==> src/rtl/pri_decoder_seq_pkg.sv <==
// Shared definitions for the 15-line priority codec (encoder and decoder side).
// Holds the default line count and code width, the sequencer state encodings
// and a small helper used to size the hold/gap counter.
package pri_decoder_seq_pkg;

  localparam int DEF_WIDTH  = 15;
  localparam int DEF_CODE_W = 4;

  // Sequencer states, kept as plain 2-bit constants so the encoding matches
  // the legacy codec files.
  localparam logic [1:0] ST_IDLE  = 2'd0;
  localparam logic [1:0] ST_DRIVE = 2'd1;
  localparam logic [1:0] ST_GAP   = 2'd2;

  function automatic int max3(input int a, input int b, input int c);
    int m;
    m = a;
    if (b > m) m = b;
    if (c > m) m = c;
    return m;
  endfunction

endpackage

==> src/rtl/pri_decoder_seq_onehot_dec.sv <==
// Combinational binary-to-one-hot decoder.
// Ports:
//   code      in   CODE_W  binary code
//   onehot    out  WIDTH   1<<code, all-zero when code is out of range
//   in_range  out  1       code < WIDTH
// Also used standalone to cross-check the LSB-priority encoder.
module pri_decoder_seq_onehot_dec
  import pri_decoder_seq_pkg::*;
#(
  parameter int WIDTH  = DEF_WIDTH,
  parameter int CODE_W = DEF_CODE_W
) (
  input  logic [CODE_W-1:0] code,
  output logic [WIDTH-1:0]  onehot,
  output logic              in_range
);

  logic [31:0] code_ext;

  assign code_ext = {{(32 - CODE_W){1'b0}}, code};
  assign in_range = (code_ext < 32'(WIDTH));

  always_comb begin
    onehot = '0;
    for (int i = 0; i < WIDTH; i++) begin
      onehot[i] = (code_ext == 32'(i));
    end
  end

endmodule

==> src/rtl/pri_decoder_seq.sv <==
// Sequenced binary-to-one-hot decoder feeding the strobe/LED bank.
// Each accepted code is shown as 1<<code for HOLD cycles followed by GAP
// all-zero cycles. A one-entry pending buffer takes the next code while the
// current one is being driven.
// Ports:
//   clk         in   1       rising-edge clock
//   rst_n       in   1       asynchronous active-low reset
//   in_valid    in   1       in_code is valid
//   in_ready    out  1       a code can be accepted (pending buffer empty)
//   in_code     in   CODE_W  binary code to decode
//   out_onehot  out  WIDTH   registered one-hot word, zero when not driving
//   out_valid   out  1       high while out_onehot is driven
//   err_code    out  1       one-cycle pulse after accepting a code >= WIDTH
module pri_decoder_seq
  import pri_decoder_seq_pkg::*;
#(
  parameter int WIDTH  = DEF_WIDTH,
  parameter int CODE_W = DEF_CODE_W,
  parameter int HOLD   = 4,
  parameter int GAP    = 1
) (
  input  logic              clk,
  input  logic              rst_n,
  input  logic              in_valid,
  output logic              in_ready,
  input  logic [CODE_W-1:0] in_code,
  output logic [WIDTH-1:0]  out_onehot,
  output logic              out_valid,
  output logic              err_code
);

  localparam int CNT_W = $clog2(max3(HOLD, GAP, 2));
  localparam logic [CNT_W-1:0] HOLD_M1 = CNT_W'(HOLD - 1);
  localparam logic [CNT_W-1:0] GAP_M1  = (GAP > 0) ? CNT_W'(GAP - 1) : '0;

  logic [1:0]        state_q, state_d;
  logic [CNT_W-1:0]  cnt_q, cnt_d;
  logic              pend_full_q, pend_full_d;
  logic [CODE_W-1:0] pend_code_q, pend_code_d;
  logic [WIDTH-1:0]  onehot_q, onehot_d;
  logic              out_valid_q, out_valid_d;
  logic              err_q, err_d;

  logic              accept;
  logic              acc_ok;
  logic              load_pt;
  logic [CODE_W-1:0] dec_code;
  logic [WIDTH-1:0]  dec_onehot;
  logic              dec_in_range;

  assign in_ready = ~pend_full_q;
  assign accept   = in_valid & in_ready;

  // A full pending buffer blocks new accepts, so one decoder serves both the
  // bypass path and the pending path: while pend_full_q is set in_code is
  // irrelevant, and while it is clear the pending code is unused.
  assign dec_code = pend_full_q ? pend_code_q : in_code;

  pri_decoder_seq_onehot_dec #(
    .WIDTH  (WIDTH),
    .CODE_W (CODE_W)
  ) u_dec (
    .code     (dec_code),
    .onehot   (dec_onehot),
    .in_range (dec_in_range)
  );

  // Out-of-range codes complete the handshake but are dropped here.
  assign acc_ok = accept & dec_in_range;

  always_comb begin
    state_d     = state_q;
    cnt_d       = cnt_q;
    pend_full_d = pend_full_q;
    pend_code_d = pend_code_q;
    onehot_d    = onehot_q;
    out_valid_d = out_valid_q;
    err_d       = accept & ~dec_in_range;
    load_pt     = 1'b0;

    case (state_q)
      ST_IDLE: load_pt = 1'b1;
      ST_DRIVE: begin
        if (cnt_q != '0) begin
          cnt_d = cnt_q - CNT_W'(1);
        end else if (GAP > 0) begin
          state_d     = ST_GAP;
          onehot_d    = '0;
          out_valid_d = 1'b0;
          cnt_d       = GAP_M1;
        end else begin
          load_pt = 1'b1;
        end
      end
      ST_GAP: begin
        if (cnt_q != '0) begin
          cnt_d = cnt_q - CNT_W'(1);
        end else begin
          load_pt = 1'b1;
        end
      end
      default: begin
        state_d     = ST_IDLE;
        cnt_d       = '0;
        onehot_d    = '0;
        out_valid_d = 1'b0;
      end
    endcase

    if (load_pt) begin
      // Pending code has priority; otherwise a fresh accept bypasses the buffer.
      if (pend_full_q || acc_ok) begin
        state_d     = ST_DRIVE;
        onehot_d    = dec_onehot;
        out_valid_d = 1'b1;
        cnt_d       = HOLD_M1;
        pend_full_d = 1'b0;
      end else begin
        state_d     = ST_IDLE;
        onehot_d    = '0;
        out_valid_d = 1'b0;
        cnt_d       = '0;
      end
    end else if (acc_ok) begin
      pend_full_d = 1'b1;
      pend_code_d = in_code;
    end
  end

  always_ff @(posedge clk or negedge rst_n) begin
    if (!rst_n) begin
      state_q     <= ST_IDLE;
      cnt_q       <= '0;
      pend_full_q <= 1'b0;
      onehot_q    <= '0;
      out_valid_q <= 1'b0;
      err_q       <= 1'b0;
    end else begin
      state_q     <= state_d;
      cnt_q       <= cnt_d;
      pend_full_q <= pend_full_d;
      onehot_q    <= onehot_d;
      out_valid_q <= out_valid_d;
      err_q       <= err_d;
    end
  end

  // The pending code is qualified by pend_full_q and needs no reset.
  always_ff @(posedge clk) begin
    pend_code_q <= pend_code_d;
  end

  assign out_onehot = onehot_q;
  assign out_valid  = out_valid_q;
  assign err_code   = err_q;

endmodule

==> config.mk <==
export PLATFORM = ihp-sg13g2
export DESIGN_NAME = pri_decoder_seq
export DESIGN_NICKNAME = d
export VERILOG_FILES = /design/src/rtl/pri_decoder_seq_pkg.sv /design/src/rtl/pri_decoder_seq_onehot_dec.sv /design/src/rtl/pri_decoder_seq.sv
export SDC_FILE = /design/constraint.sdc
export NUM_CORES = 1
export LEC_CHECK = 0
export BUFFER_PORTS_ARGS = -buffer_cell sg13g2_buf_4
export CORE_MARGIN = 20
export CORE_UTILIZATION = 40
export DETAILED_ROUTE_END_ITERATION = 7
export SLEW_MARGIN = 30
export SYNTH_ARGS = -nofsm -noshare
export SYNTH_HDL_FRONTEND = slang
export SYNTH_SLANG_ARGS = --single-unit
==> constraint.sdc <==
create_clock -name clk -period 0.8 [get_ports clk]
set_input_delay 0.08 -clock clk [delete_from_list [all_inputs] [get_ports clk]]
set_output_delay 0.08 -clock clk [all_outputs]
set_load 0.05 [all_outputs]
Word-level counts from Yosys, hierarchy flattened --
Index checks and enable logic that the tools add are counted.
Cells by class: muxes and demuxes 23, bitwise logic cells 6, magnitude comparators 1, equality and inequality tests 21, add/sub/neg operators 1, reductions and logical operators 10
Operator list (count):
- 15-bit 2-to-1 mux | 3
- 32-bit logical NOT | 1
- 15-bit one-hot mux with 2 select lines | 1
- 4-bit equality test, second input constant | 7
- 4-bit by 3-bit equality test with 1-bit output, second input constant | 4
- 2-bit 2-to-1 mux | 6
- 4-bit by 2-bit equality test with 1-bit output, second input constant | 2
- 1-bit 2-to-1 mux | 8
- 2-bit AND reduction | 4
- 3-bit inequality test, second input constant | 2
- 2-bit one-hot mux with 3 select lines | 1
- 4-bit by 1-bit equality test with 1-bit output, second input constant | 1
- 4-bit < comparator, second input constant | 1
- 4-bit 2-to-1 mux | 1
- 2-bit by 1-bit inequality test with 1-bit output, second input constant | 2
- 1-bit one-hot mux with 2 select lines | 2
- 2-bit one-hot mux with 2 select lines | 1
- 2-bit nonzero test | 2
- 1-bit AND | 3
- 1-bit NOT | 3
- 2-bit by 1-bit equality test with 1-bit output, second input constant | 1
- 2-bit equality test, second input constant | 1
- 2-bit logical NOT | 1
- 2-bit inequality test, second input constant | 1
- other kinds (3) | 3
Storage, ports and cells: register bits after elaboration 26, output and inout bits 18, logic and storage cells 69

Depth between registers and ports, before layout --
Gate-level depths: netlist (run 1).
depth after elaboration 6, mapped depth 5

Modules after synthesis --
Synthesis (run 1) repeated with hierarchy kept, for this count alone.
Unflattened totals: cells, all modules 132, area, all modules 2369.6 um^2
Modules (own cells, without submodules):
- pri_decoder_seq | area each 2128.3 um^2, cells each 110, instances 1, sequential area each 1224.7 um^2
- pri_decoder_seq_onehot_dec | area each 241.3 um^2, cells each 22, instances 1, sequential area each 0.0 um^2

Worst setup path before layout (run 1) --
OpenSTA, ideal clock, no wires.
kind register to register, start point reg state_q[0], end point reg pend_code_q[3], required time 0.682 ns, setup time 0.118 ns, path slack -0.278 ns, clock period less this slack 1.078 ns, arrival 0.960 ns, cell stages (with the launch flop) 4, path buffers 0, cells stage by stage dfrbpq_1 nand2b_2 nand4_1 mux2_1
On the way: word-level cells in the longest chain between the ends 4, elaborated cells between the ends (all ways) 5
Ends and longest elaborated chain:
- start: declaration | RTL line pri_decoder_seq.sv:36 | logic [1:0] state_q, state_d;
- start signal: assignment | RTL line pri_decoder_seq.sv:139 | state_q <= state_d;
- 2-bit equality test / 2-bit logical NOT (equally long branches) | RTL line pri_decoder_seq.sv:81 | case (state_q)
- 1-bit one-hot mux with 2 select lines (*) | RTL line pri_decoder_seq.sv:81
- 1-bit NOT (no line) (*)
- 2-bit AND reduction (no line) (*)
- end signal: assignment | RTL line pri_decoder_seq.sv:150 | pend_code_q <= pend_code_d;
- end: declaration | RTL line pri_decoder_seq.sv:39 | logic [CODE_W-1:0] pend_code_q, pend_code_d;
Mark *: on every way between the ends. The rest lies on a longest branch, timed or not. A chain may end at the register's enable or synchronous reset.

Worst setup path in the final report (run 1) --
start point reg cnt_q[1], end point reg onehot_q[11], in the netlist out_onehot[11]
On the way: word-level cells in the longest chain between the ends 5, elaborated cells between the ends (all ways) 7
Ends and longest elaborated chain:
- start: declaration | RTL line pri_decoder_seq.sv:37 | logic [CNT_W-1:0] cnt_q, cnt_d;
- start signal: assignment | RTL line pri_decoder_seq.sv:140 | cnt_q <= cnt_d;
- 2-bit nonzero test (*) | RTL line pri_decoder_seq.sv:84, pri_decoder_seq.sv:96
- 1-bit 2-to-1 mux | RTL line pri_decoder_seq.sv:96 | if (cnt_q != '0) begin
- 1-bit one-hot mux with 2 select lines | RTL line pri_decoder_seq.sv:81
- 3-bit inequality test (no line) / 2-bit by 1-bit inequality test with 1-bit output (equally long branches)
- 2-bit AND reduction (no line)
- end signal: assignment | RTL line pri_decoder_seq.sv:142 | onehot_q <= onehot_d;
- end: declaration | RTL line pri_decoder_seq.sv:40 | logic [WIDTH-1:0] onehot_q, onehot_d;
Marks and branches as above.

==> out/results.env, run 1 <==
OUTCOME='complete, but fails checks'
FAILING_CHECKS='setup timing'
DIE_Y_UM=111.8
CRITICAL_PATH_FANOUT_MAX=4
GRT_PASS1_VIAS=1025
TIMING.FMAX_MHz=1085
INTERNAL_POWER_CONSUMPTION_W=0.003326
SLEW_VIOLATIONS=0
DRT-WIRELENGTH-PER-CELL_UM=22.90
YOSYSSEQAREASHARE_PCT=59.48
SLEW_HEADROOM_PCT=92.07
SYNTH.MOST_COMMON_CELL='sg13g2_dfrbpq_1'
POST-SYNTH-TOP-AREA-CELL='sg13g2_dfrbpq_1'
PLACE_WS_NS=-0.1663
ANTENNA_FOUND_INITIAL=0
TIMING.FINAL.SETUP_VIOLATIONS=23
COMBINATIONAL_FRACTION_OF_DESIGN_POWER_PCT=40.9
AREA_GROWTH_SYN_TO_LAYOUT_PCT=43.35
SLEW_OF_THE_PIN_WITH_THE_LOWEST_SLEW_MARGIN_NS=0.1989
SYN-CELL-AREA_UM2=2059
MAXIMUM_NUMBER_OF_PINS_ON_ONE_NET_BEFORE_GLOBAL_ROUTE_REPAIR=9
SWSHARE_PCT=31.34
TAPCELL.INSERTED=0
CP_DATA_ARRIVAL_TIME_NS=0.99
FINALCOREUTILIZATION_PCT=60.66
CTSHOLDBUFFERS=0
REPORT.FINAL.HOLD_VIOL_COUNT=0
POWERDENSITY_nW_PER_UM2=1641
METAL4ROUTEDLENGTH_UM=63
WORST_SETUP_PATH_START_KIND='register'
CLOCK_PATH_BUFFERS=2
DESIGN.CORE.AREA_UM2=4866
TOTAL_LEAKAGE_POWER_nW=140.0
H-TREE-DEPTH=2
MIN-DELAY-PATH-CLASS='input port to asynchronous set/reset pin'
IR_DROP_mV=17.89
GRT_UTIL_ALL_LAYERS_PCT=4.672
DR_TOTAL_VIAS=1027
TOTAL_PLACED_INSTANCE_AREA_UM2=2745
HPWL_UM=3127
PERIOD_SHARE_PCT=115.2
FINCLKSKEW_NS=0.004123
YS_WARN_COUNT=1
DESIGN_AREA_UM2=2952
DR.FIRST_ITER.DRC_COUNT=40
MAX-CAP-VIOLATIONS=0
SWITCHINGPOWER_W=0.001518
YOSYSTOPAREACELLSHARE_PCT=59.48
PLACEMENT_ROWS=18
CRITICAL_PATH_CLASS='register to register'
CTS_BUFFERS=5
WORSTSETUPENDPOINTTYPE='register'
CTS.ROOT.BUFFER_CELL='sg13g2_buf_4'
FILLCELLCOUNT=255
PATH_CLK_SLEW_NS=0.05
BOUNDARY_PINS=25
DETAIL_ROUTE.DRC_VIOLATIONS=0
DIEWIDTH_UM=111.8
NUM_CLOCK_SINKS=25
SEQ_POWER_SHARE_PCT=48.7
YS_TOP_CELLS_BY_AREA='sg13g2_dfrbpq_1, sg13g2_o21ai_1, sg13g2_nand2_1, sg13g2_mux2_1, sg13g2_a22oi_1'
NETLIST-CELL-TYPE-COUNT=24
NETLIST_TOP_CELLS_COUNT='sg13g2_dfrbpq_1, sg13g2_o21ai_1, sg13g2_nand2_1, sg13g2_a22oi_1, sg13g2_inv_1'
WORST_EP_REQUIRED_TIME_NS=0.86
POST_SYNTHESIS_INSTANCE_TOTAL=114
CTS_TREE='done'
GRT-OVFL-TOTAL=0
RSZ0062_AT_GRT='yes'
TIMING.FINAL.WS_SETUP_NS=-0.1217
WORST_SKEW_PAIR.LATE_LATENCY_NS=0.19
SYNTH_SEQ_CELLS=25
POWER_W=0.004844
GLOBAL_ROUTE_WIRE_LENGTH_BEFORE_REPAIR_UM=6328
PERIOD_MINUS_SLACK_NS=0.9217
NUMBER_OF_MAX_FANOUT_VIOLATIONS_IN_THE_FINAL_REPORT=0
PART_OF_THE_POWER_IN_THE_CLOCK_NETWORK_PCT=10.4
FINAL_NET_COUNT=191
SYNTH_FLOP_CELL='sg13g2_dfrbpq_1'
IO_BUFFER_COUNT=24
ROUTED_WIRELENGTH_UM=4237
GP_CONGESTION=0.5000
METAL2WIRELENGTH_UM=2362
FLOORPLAN.INITIALDENSITY_PCT=42.32
DR.PASS1.ITERS=4
POST_ROUTE_CELLS_DRIVE_ABOVE_1_SHARE_PCT=38.38
DR_WL_METAL3_UM=1810
ANTENNA_CELLS_INSERTED=0
POST_SYNTHESIS_AREA_PER_INSTANCE_UM2=18.06
ROUTED_ANTENNA_NETS=0
DRT-VIAS-PER-INSTANCE=5.551
DIE_AREA_UM2=12490
[final timing paths]
check | cells past startpoint | start | slack, ns | end
max | 5 | cnt_q[1] | -0.12 | out_onehot[11]
min | 1 | rst_n | 0.09 | out_onehot[14]
max reg2reg | 5 | cnt_q[1] | -0.12 | out_onehot[11]
min reg2reg | 2 | out_onehot[4] | 0.29 | out_onehot[4]
max in group asynchronous | 2 | rst_n | 0.44 | out_onehot[5]
min in group clk | 3 | in_valid | 0.10 | err_code
[power by group through the flow]
stage	logic (W)	registers, W	clock network (W)
finish	0.00198	0.00236	0.000504
global route	0.00214	0.00239	0.000561
CTS	0.00192	0.00234	0.000518
detailed placement	0.00178	0.00237	0
global placement	0.00176	0.00235	0
floorplan	0.000862	0.00257	0
[placed cells by master, fill, tap and decap left out, drive strengths merged]
master,count
or3,1
nand3b,3
and2,3
o21ai,24
buf,67
nand2,18
inv,8
mux2,4
a22oi,5
nand3,1
nand2b,6
tiehi,4
nand4,2
a21oi,1
nor2,5
nor2b,5
nor4,1
nor3,1
dfrbpq,25
xnor2,1
[per-stage QoR]
stage	TNS, ns	cells	hold WS (ns)
2_1_floorplan	-1.368	117	0.1770
3_3_place_gp	-2.496	172	0.2702
3_5_place_dp	-2.677	172	0.2717
4_1_cts	-1.625	185	0.06621
5_1_grt	-3.238	185	0.07930
6_report	-1.968	185	0.09240
[routing by layer]
metal / vias to the layer above / GRT usage, % / part of all wire, %
Metal4: 0 / 0 / 1.5
Metal1: 551 / - / -
Metal3: 17 / 7.155 / 43
Metal2: 459 / 12.21 / 56
Metal5: - / 0 / 0
[layout make-up]
type / instances / area, um2 / area share, %
inverter: 5 / 29.03 / 0.9834
tie: 4 / 29.03 / 0.9834
clock buffer: 5 / 72.58 / 2.459
clock inverter: 3 / 16.33 / 0.5532
multi-input combinational: 81 / 861.8 / 29.19
timing repair buffer: 62 / 709.4 / 24.03
sequential: 25 / 1234 / 41.79
[worst max-delay path, stage by stage (launching register included)]
cell and delay, ns:
sg13g2_dfrbpq_2 0.19, sg13g2_o21ai_1 0.13, sg13g2_buf_2 0.12, sg13g2_nand2b_2 0.05
sg13g2_or3_2 0.21, sg13g2_o21ai_1 0.10
[logic make-up after synthesis]
kind of cell              Yosys count  synth area share [%]
and+or+nand+nor                    46                 20.18
AOI/OAI and AO/OA                  30                 13.65
DFF                                25                 59.48
buffers and inverters               7                 2.115
muxes                               4                 3.525
xor gates and xnor gates            1                0.7049
other                               1                0.3525
[registers in the layout (all words and copies together), names as in the netlist]
| register | count |
|---|---|
| pend_code_q | 4 |
| pend_full_q | 1 |
| cnt_q | 2 |
| err_code | 1 |
| out_onehot | 15 |
| state_q | 2 |
[what timing repair did]
item / in CTS / in global routing
pin swaps: 10 / 12
setup endpoints to repair: 23 / 25
endpoints found under the hold margin: 0 / 0
setup buffers: 5 / 1
resized for setup: 7 / 11
Power figures use the tool's default switching activity.
==> inputs of run 2 (changes only) <==
--- a/config.mk
+++ b/config.mk
@@ -7,8 +7,9 @@
 export LEC_CHECK = 0
 export BUFFER_PORTS_ARGS = -buffer_cell sg13g2_buf_4
 export CORE_MARGIN = 20
-export CORE_UTILIZATION = 40
+export CORE_UTILIZATION = 48
 export DETAILED_ROUTE_END_ITERATION = 7
+export PLACE_DENSITY = 0.82
 export SLEW_MARGIN = 30
 export SYNTH_ARGS = -nofsm -noshare
 export SYNTH_HDL_FRONTEND = slang
==> run 2 against run 1 <==
Fmax is 5.9% lower. Wire length is 5.0% higher. Via count is 5.1% higher. Sequential share of layout area is 0.38 points higher. Highest routed layer unchanged. The flow still finishes with violations (setup timing). Core utilization is 13 points higher.
==> out/results.env, run 2 (same netlist as run 1, synthesis figures left out) <==
WORSTHOLDPATHCELLS=2
CP_DATA_ARRIVAL_TIME_NS=1.05  # +0.06 ns
PATH_CLK_SLEW_NS=0.08  # +0.03 ns
GRT_PASS1_VIAS=1090  # +6.3%
BOUNDARY_PINS=25  # unchanged
HPWL_UM=3353  # +7.2%
MAX_FFS_PER_REGISTER=15  # unchanged
ROUTED_ANTENNA_NETS=0  # unchanged
WORST_SKEW_PAIR.LATE_LATENCY_NS=0.21  # +0.02 ns
CRITICAL_PATH_FANOUT_MAX=4  # unchanged
WORST_EP_REQUIRED_TIME_NS=0.87  # about the same
NUM_CLOCK_SINKS=25  # unchanged
SLEW_VIOLATIONS=0  # unchanged
HOLDPATHEND='pend_code_q[3]'
GP_CONGESTION=0.4997  # about the same
DESIGN_AREA_UM2=2921  # -1.0%
TIMING.SETUP.TNS_NS=-3.088  # -1.119 ns
TIMING.FINAL.WS_SETUP_NS=-0.1795  # -0.05779 ns
DRT-WIRELENGTH-PER-CELL_UM=24.43  # +6.7%
CTS.ROOT.BUFFER_CELL='sg13g2_buf_2'
R2R_SLACK_NS=-0.18  # -0.06 ns
DESIGN.CORE.AREA_UM2=3948  # -19%
FINCLKSKEW_NS=0.01087  # +0.006743 ns
PLACE_WS_NS=-0.1522  # +0.01417 ns
WORSTHOLDSTART='in_code[3]'
FINAL_NET_COUNT=188  # -1.6%
CTS_TREE='done'
PERIOD_SHARE_PCT=122.4  # +7.2 points
REPORT.FINAL.HOLD_VIOL_COUNT=0  # unchanged
MIN-DELAY-PATH-CLASS='input port to register'
DIE_AREA_UM2=11130  # -11%
COMBINATIONAL_FRACTION_OF_DESIGN_POWER_PCT=43.7  # +2.8 points
FINAL_COMMON_CELL='sg13g2_o21ai_1'
MAX-CAP-VIOLATIONS=0  # unchanged
POST_ROUTE_CELLS_DRIVE_ABOVE_1_SHARE_PCT=36.26  # -2.1 points
DRT-VIAS-PER-INSTANCE=5.929  # +6.8%
FAILING_CHECKS='setup timing'
MAXIMUM_NUMBER_OF_PINS_ON_ONE_NET_BEFORE_GLOBAL_ROUTE_REPAIR=9  # unchanged
IR_DROP_mV=9.114  # -49%
H-TREE-DEPTH=2  # unchanged
DR_TOTAL_VIAS=1079  # +5.1%
INTERNAL_POWER_CONSUMPTION_W=0.003332  # +0.19%
FINAL.HOLD.WORST_SLACK_NS=0.06417  # -0.02822 ns
MOST-COMMON-LAYOUT-CELLS='sg13g2_o21ai_1, sg13g2_buf_4, sg13g2_dfrbpq_1, sg13g2_buf_1, sg13g2_buf_2'
ROUTED_WIRELENGTH_UM=4447  # +5.0%
DR.FIRST_ITER.DRC_COUNT=109  # +170%
ANTENNA_FOUND_INITIAL=0  # unchanged
PLACEMENT_ROWS=16  # -2
CTS_BUFFERS=5  # unchanged
POWERDENSITY_nW_PER_UM2=1676  # +2.1%
GRT_UTIL_ALL_LAYERS_PCT=5.954  # +1.3 points
DIEWIDTH_UM=105.5  # -5.6%
GLOBAL_ROUTE_WIRE_LENGTH_BEFORE_REPAIR_UM=7063  # +12%
GRT-OVFL-TOTAL=0  # unchanged
TOTAL_LEAKAGE_POWER_nW=89.35  # -36%
FILLCELLCOUNT=166  # -35%
AREA_GROWTH_SYN_TO_LAYOUT_PCT=41.85
IO_BUFFER_COUNT=24  # unchanged
ANTENNA_CELLS_INSERTED=0  # unchanged
DETAIL_ROUTE.DRC_VIOLATIONS=0  # unchanged
DIE_Y_UM=105.5  # -5.6%
WORST-R2R-CELL-COUNT=5  # unchanged
WORST_SETUP_PATH_START_KIND='register'
SLEW_HEADROOM_PCT=90.24  # -1.8 points
PERIOD_MINUS_SLACK_NS=0.9795  # +0.05779 ns
TIMING.FINAL.SETUP_VIOLATIONS=24  # +4.3%
NUMBER_OF_MAX_FANOUT_VIOLATIONS_IN_THE_FINAL_REPORT=0  # unchanged
SWSHARE_PCT=31.92  # +0.58 points
RSZ0062_AT_GRT='yes'
SEQ_POWER_SHARE_PCT=47.9  # -0.8 points
TIMING.FMAX_MHz=1021  # -5.9%
WORST_R2R_STARTPOINT='cnt_q[0]'
WORSTSETUPENDPOINTTYPE='register'
CLOCK_PATH_BUFFERS=2  # unchanged
SWITCHINGPOWER_W=0.001562  # +2.9%
FLOORPLAN.INITIALDENSITY_PCT=52.16  # +9.8 points
OUTCOME='complete, but fails checks'
DR.PASS1.ITERS=4  # unchanged
TOTAL_PLACED_INSTANCE_AREA_UM2=2691  # -2.0%
CRITICAL_PATH_CLASS='register to register'
REG2REG_TO='out_onehot[7]'
PART_OF_THE_POWER_IN_THE_CLOCK_NETWORK_PCT=8.4  # -2.0 points
SLEW_OF_THE_PIN_WITH_THE_LOWEST_SLEW_MARGIN_NS=0.2448  # +0.04588 ns
TAPCELL.INSERTED=0  # unchanged
POWER_W=0.004895  # +1.0%
==> run 2: power by group through the flow <==
stage               clock network, W  logic (W)  registers, W
floorplan                          0   0.000862       0.00257
global placement                   0    0.00170       0.00235
detailed placement                 0    0.00176       0.00236
CTS                         0.000415    0.00198       0.00232
global route                0.000463    0.00228       0.00236
finish                      0.000412    0.00214       0.00235
==> run 2: area by class of cell <==
class	instances	area [um2]	share of cell area (%)
sequential	25	1232	42.17
multi-input combinational	81	832.8	28.51
timing repair buffer	59	725.8	24.84
clock buffer	5	45.36	1.553
inverter	5	39.92	1.366
tie	4	29.03	0.9938
clock inverter	3	16.33	0.5590
==> run 2: how the worst max path moves through the flow <==
stage,from,to,slack [ns],cells past startpoint
detailed placement,cnt_q[1],out_onehot[0],-0.15,4
CTS,cnt_q[0],out_onehot[7],-0.14,5
global route,cnt_q[0],out_onehot[5],-0.23,5
floorplan,state_q[0],pend_code_q[3],-0.15,3
global placement,cnt_q[1],out_onehot[0],-0.12,4
finish,cnt_q[0],out_onehot[7],-0.18,5
==> run 2: stage by stage <==
stage,instances,utilization [%]
6_report,182,73.99
5_1_grt,182,73.99
4_1_cts,181,72.38
3_5_place_dp,168,68.15
3_3_place_gp,168,68.15
2_1_floorplan,117,-
==> run 2: worst max-delay path, stage by stage, from the launching register on <==
cell             delay, ns
sg13g2_dfrbpq_2       0.20
sg13g2_o21ai_1        0.17
sg13g2_nor2b_2        0.18
sg13g2_buf_2          0.10
sg13g2_nand2_2        0.09
sg13g2_o21ai_1        0.10
==> run 2: what timing repair did <==
item,CTS,global route
endpoints found under the setup margin,24,25
pin swaps,7,6
setup buffers,5,2
resized for setup,9,9
hold buffers,0,0
==> run 2: routing by layer <==
metal	routed length [um]	global-route usage, %	share of wire, %	up-vias
Metal1	-	-	-	542
Metal2	2383	16.68	54	494
Metal3	1812	8.167	41	43
Metal4	251	0.1338	5.6	0
Metal5	0	0	0	-
